File: src/rtl/pwm_deadtime_channel_pkg.sv
// rtl/pwm_deadtime_channel_pkg.sv - shared FSM state encoding and pin polarity helper
package pwm_deadtime_channel_pkg;

  localparam int STATE_W = 3;

  typedef enum logic [STATE_W-1:0] {
    IDLE         = 3'd0,
    LOW_ON       = 3'd1,
    DEAD_TO_HIGH = 3'd2,
    HIGH_ON      = 3'd3,
    DEAD_TO_LOW  = 3'd4
  } pwm_state_t;

  // Maps a logical "pin asserted" onto the physical pin level.
  function automatic logic pin_level(input logic active, input logic active_low);
    return active ^ active_low;
  endfunction

endpackage

File: src/rtl/pwm_deadtime_fsm.sv
// rtl/pwm_deadtime_fsm.sv - complementary pin state machine with dead-time insertion
module pwm_deadtime_fsm
  import pwm_deadtime_channel_pkg::*;
#(
  parameter int DT_WIDTH   = 4,
  parameter bit ACTIVE_LOW = 1'b0
) (
  input  logic                clk,
  input  logic                rst,
  input  logic                enable,
  input  logic                raw,
  input  logic [DT_WIDTH-1:0] deadtime,
  output logic                pwm_high,
  output logic                pwm_low
);

  localparam logic [DT_WIDTH-1:0] DT_ONE = 1;

  pwm_state_t          state, state_next;
  logic [DT_WIDTH-1:0] dt_count, dt_count_next;

  always_ff @(posedge clk) begin
    if (rst) begin
      state    <= IDLE;
      dt_count <= '0;
      pwm_high <= pin_level(1'b0, ACTIVE_LOW);
      pwm_low  <= pin_level(1'b0, ACTIVE_LOW);
    end else begin
      state    <= state_next;
      dt_count <= dt_count_next;
      pwm_high <= pin_level(state_next == HIGH_ON, ACTIVE_LOW);
      pwm_low  <= pin_level(state_next == LOW_ON, ACTIVE_LOW);
    end
  end

  // The counter is loaded with N-1 on entry so a setting of N yields N dead cycles.
  always_comb begin
    state_next    = state;
    dt_count_next = (dt_count != '0) ? dt_count - DT_ONE : '0;
    case (state)
      IDLE, LOW_ON: begin
        if (raw) begin
          if (deadtime == '0) begin
            state_next = HIGH_ON;
          end else begin
            state_next    = DEAD_TO_HIGH;
            dt_count_next = deadtime - DT_ONE;
          end
        end else begin
          state_next = LOW_ON;
        end
      end
      DEAD_TO_HIGH: begin
        if (!raw) state_next = LOW_ON;
        else if (dt_count == '0) state_next = HIGH_ON;
      end
      HIGH_ON: begin
        if (!raw) begin
          if (deadtime == '0) begin
            state_next = LOW_ON;
          end else begin
            state_next    = DEAD_TO_LOW;
            dt_count_next = deadtime - DT_ONE;
          end
        end
      end
      DEAD_TO_LOW: begin
        if (raw) state_next = HIGH_ON;
        else if (dt_count == '0) state_next = LOW_ON;
      end
      default: state_next = IDLE;
    endcase
    if (!enable) state_next = IDLE;
  end

endmodule

File: src/rtl/pwm_deadtime_channel.sv
// rtl/pwm_deadtime_channel.sv - double-buffered compare channel driving a complementary PWM pair
module pwm_deadtime_channel
  import pwm_deadtime_channel_pkg::*;
#(
  parameter int WIDTH      = 8,
  parameter int DT_WIDTH   = 4,
  parameter bit ACTIVE_LOW = 1'b0
) (
  input  logic                clk,
  input  logic                rst,
  input  logic                enable,
  input  logic [WIDTH-1:0]    counter_value,
  input  logic [WIDTH-1:0]    compare_in,
  input  logic                compare_load,
  input  logic [DT_WIDTH-1:0] deadtime_in,
  input  logic                deadtime_load,
  output logic [WIDTH-1:0]    compare_active,
  output logic                pwm_high,
  output logic                pwm_low,
  output logic                period_event,
  output logic                compare_event
);

  logic [WIDTH-1:0]    prev_value;
  logic [WIDTH-1:0]    compare_shadow;
  logic [DT_WIDTH-1:0] deadtime_shadow;
  logic [DT_WIDTH-1:0] deadtime_active;
  logic                enable_d;
  logic                raw;
  logic                raw_d;
  logic                wrap;
  logic                load;

  // Edge-based wrap so a prescaled counter sitting at 0 only counts once.
  assign wrap = enable && (counter_value == '0) && (prev_value != '0);
  assign load = wrap || (enable && !enable_d);
  assign raw  = enable && (counter_value < compare_active);

  always_ff @(posedge clk) begin
    if (rst) begin
      prev_value      <= '0;
      enable_d        <= 1'b0;
      raw_d           <= 1'b0;
      compare_shadow  <= '0;
      compare_active  <= '0;
      deadtime_shadow <= '0;
      deadtime_active <= '0;
      period_event    <= 1'b0;
      compare_event   <= 1'b0;
    end else begin
      prev_value <= counter_value;
      enable_d   <= enable;
      raw_d      <= raw;
      if (compare_load) compare_shadow <= compare_in;
      if (deadtime_load) deadtime_shadow <= deadtime_in;
      // A strobe landing on the load point bypasses the shadow.
      if (load) begin
        compare_active  <= compare_load ? compare_in : compare_shadow;
        deadtime_active <= deadtime_load ? deadtime_in : deadtime_shadow;
      end
      period_event  <= wrap;
      compare_event <= enable && raw_d && !raw;
    end
  end

  pwm_deadtime_fsm #(
    .DT_WIDTH  (DT_WIDTH),
    .ACTIVE_LOW(ACTIVE_LOW)
  ) u_fsm (
    .clk     (clk),
    .rst     (rst),
    .enable  (enable),
    .raw     (raw),
    .deadtime(deadtime_active),
    .pwm_high(pwm_high),
    .pwm_low (pwm_low)
  );

endmodule

File: config.mk
export PLATFORM = ihp-sg13g2
export DESIGN_NAME = pwm_deadtime_channel
export DESIGN_NICKNAME = d
export VERILOG_FILES = /design/src/rtl/pwm_deadtime_channel_pkg.sv /design/src/rtl/pwm_deadtime_fsm.sv /design/src/rtl/pwm_deadtime_channel.sv
export SDC_FILE = /design/constraint.sdc
export NUM_CORES = 1
export LEC_CHECK = 0
export BUFFER_PORTS_ARGS = -buffer_cell sg13g2_buf_2
export CORE_ASPECT_RATIO = 0.7
export CORE_MARGIN = 18
export CORE_UTILIZATION = 30
export DETAILED_ROUTE_END_ITERATION = 10
export PLACE_DENSITY_LB_ADDON = 0.05
export SYNTH_ARGS = -nofsm -noshare
export SYNTH_HDL_FRONTEND = slang
export SYNTH_SLANG_ARGS = --single-unit
File: constraint.sdc
create_clock -name clk -period 1.3 [get_ports clk]
set_input_delay 0.195 -clock clk [delete_from_list [all_inputs] [get_ports clk]]
set_output_delay 0.195 -clock clk [all_outputs]
set_load 0.03 [all_outputs]
==> qor.yml <==
die:
  tapCellCount: 0
  num_rows: 25
  ios: 37
  dieArea_sq_um: 22700
  die_h_microns: 132
  fp.coreArea_sq_um: 12900
  start_util: 0.304
  die_w_microns: 173
route:
  viasPerCell: 5.07
  drt-metal2-wl_microns: 3450
  routed_wire_length_per_instance_microns: 21.0
  drc: 0
  wl_metal4_microns: 20
  drt_pass1_iterations: 4
  maxUsedRoutingLayer: "Metal4"
  drtAntennaViolNets: 0
  wl_microns: 7140
  drt_iter0_drc: 65
  via_count: 1723
  wl_metal3_microns: 3670
cells_and_area:
  layout_commonest_cell: "tiehi"
  fill_cells: 857
  drive_gt1_frac: 0.153
  final_net_count: 360
  design_area_sq_um: 4890
  final_cell_mix: "tiehi, dfrbpq_1, nor2_1, buf_2, buf_1"
  area_growth_pct: 24.7
  final_cells: 340
  antenna-diode-count: 0
grt:
  grt_max_degree: 9
  grt_pass1_vias: 1944
  antenna_found_initial: 0
  grt_usage: 0.0456
  grt_pass1_wl_microns: 11400
  overflow: 0
synthesis:
  yosysWarnings: 1
  yosys.area_share.simple: 0.274
  synth.area.mux_share: 0.0648
  ys_ff_latch: 45
  synth_compound_area_frac: 0.0648
  synth_comb_area_leader: "simple AND/OR/NAND/NOR gates"
  synth_area_sq_um: 3920
  avgSynthCellArea_sq_um: 17.4
  ys_seq_area_frac: 0.563
  ys_types: 29
  synthXorXnorAreaFrac: 0.00741
  syn_inst: 225
clock_network:
  cts_made_buffers: 9
  root_buffer: "buf_4"
  clk_pin_slew_worst_paths_ps: 50
  cts_sinks: 45
  cts_setup_buffers: 0
  cts_tree: "done"
  insertion_delay_ps: 230
  cts_buffer_depth: 2
  htreeDepth: 3
  holdBufCountCts: 0
worst_hold_path:
  hold_depth: 2
  hold_path_end: "u_fsm.dt_count[0]"
  holdCritStartpoint: "rst"
  hp-class: "in -> reg"
placement:
  place_hpwl_microns: 5650
  dp.cells: 324
  gp_congestion: 0.482
  numPortBuffers: 36
  placement.cell_area_sq_um: 4710
sta:
  finalMaxSlewViolations: 0
  fin_crit_ps: 1290
  drv_fanout: 0
  fin_skew_ps: 3.56
  rsz0062_at_grt: "yes"
  hold_viol_final: 0
  tightest_slew_ps: 250
  slew_headroom: 0.900
  max_freq_mhz: 773
  fin_crit_sh: 0.995
  setup_violations: 0
  hold_slack_ps: 137
worst_setup_path:
  crit_path_start_kind: "flop"
  crit_path_max_incr_delay_ps: 200
  worstPathMaxFanout: 5
  reg2reg_from: "compare_active[1]"
  regToRegSetupSlack_ps: 7
  path_depth: 8
  worst_ep_required_time_ps: 1400
  path_class: "reg -> reg"
  cp_num_buf_inv: 1
  slowest_stage: "dfrbpq_2"
  crit_chain: "nand2b_1 -> nand3b_1 -> a221oi_1 -> o21ai_1 -> buf_1 -> nor3_2 -> o21ai_1 -> a221oi_1"
  cp.arrival_ps: 1390
  ff2ff_path_depth: 8
  crit_path_end_kind: "flop"
  crit_family: "compound AO/OA/AOI/OAI gates"
  r2r_end: "u_fsm.dt_count[0]"
power:
  ir_worst_vdd_mv: 4.60
  leakage_nw: 512
  power-per-cell-area_nw_per_um2: 597
job:
  max_cap_violations: 0
run_status:
  run_status: "finished, final reports clean"
-- power by group --
group	switching, mW	internal [mW]	total (mW)
Sequential	0.0279	1.96	1.98
Clock	0.331	0.296	0.627
Combinational	0.164	0.141	0.305
-- cells in the mapped netlist --
cell,n,area share
a21o_1,1,0.0032
a21oi_1,6,0.014
a221oi_1,3,0.011
a22oi_1,4,0.011
and2_1,5,0.012
and3_1,1,0.0032
buf_1,8,0.015
dfrbpq_1,45,0.56
inv_1,7,0.0097
mux2_1,14,0.065
nand2_1,12,0.022
nand2b_1,12,0.028
nand3_1,2,0.0046
nand3b_1,2,0.0065
nand4_1,2,0.0056
nor2_1,38,0.070
nor2b_1,21,0.049
nor2b_2,1,0.0032
nor3_1,17,0.039
nor3_2,1,0.0042
nor4_1,4,0.011
o21ai_1,11,0.025
or2_1,1,0.0023
or2_2,1,0.0028
or3_1,1,0.0032
or4_1,2,0.0074
tiehi,1,0.0019
xnor2_1,1,0.0037
xor2_1,1,0.0037
-- through the flow --
step                       util  total power [mW]  setup slack (ps)  setup TNS (ps)
after CTS                 0.379              2.95              12.1               0
after detailed placement  0.365              2.32             -55.5            -138
after global placement    0.365              2.32             -66.6            -187
after global routing      0.379              3.05             -94.6            -300
final                     0.379              2.92              6.76               0
after floorplan               -              2.20              12.6               0
-- area by class of cell --
class	instances	area, sq um	area share
Multi-Input combinational cell	164	1610	0.330
Clock buffer	13	160	0.0327
Tie cell	45	327	0.0668
Timing Repair Buffer	63	524	0.107
Clock inverter	3	16.3	0.00334
Inverter	7	38.1	0.00780
Sequential cell	45	2210	0.452
-- worst reg2reg max path, delay by kind of cell, from the launching register on --
family | cells | stage delay, ps
DFF | 1 | 200
AOI/OAI and AO/OA | 4 | 540
and+or+nand+nor | 3 | 310
buffers and inverters | 1 | 100
-- what timing repair did --
item,4_1_cts,5_1_grt
gates resized for setup,1,0
pin swaps,4,1
setup endpoints to repair,3,6
cloned,0,0
-- layer usage --
| layer | global-route usage | vias to the layer above |
|---|---|---|
| Metal5 | 0 | - |
| Metal4 | 0.000196 | 0 |
| Metal3 | 0.0845 | 6 |
| Metal2 | 0.0985 | 739 |
| Metal1 | - | 978 |
-- registers in the layout (all words and copies together), names as in the netlist --
register / count
compare_shadow: 8
u_fsm.state: 3
deadtime_shadow: 4
u_fsm.dt_count: 4
prev_value: 8
u_fsm.pwm_high: 1
enable_d: 1
deadtime_active: 4
u_fsm.pwm_low: 1
raw_d: 1
period_event: 1
compare_event: 1
compare_active: 8
-- how the worst max path moves through the flow --
stage	startpoint	end	slack [ps]
final	compare_active[1]	u_fsm.dt_count[0]	7
after global routing	compare_active[1]	u_fsm.dt_count[0]	-90
after CTS	compare_active[1]	u_fsm.dt_count[0]	10
after detailed placement	counter_value[2]	u_fsm.dt_count[0]	-60
after global placement	counter_value[2]	u_fsm.dt_count[0]	-70
after floorplan	compare_active[1]	u_fsm.dt_count[2]	10
-- kinds of logic after synthesis --
logic type	count (synthesis)
AOI/OAI and AO/OA	25
xor gates and xnor gates	2
buffers and inverters	15
DFF	45
muxes	14
other	1
and+or+nand+nor	123
No activity file was read; power rests on OpenSTA's default activity.
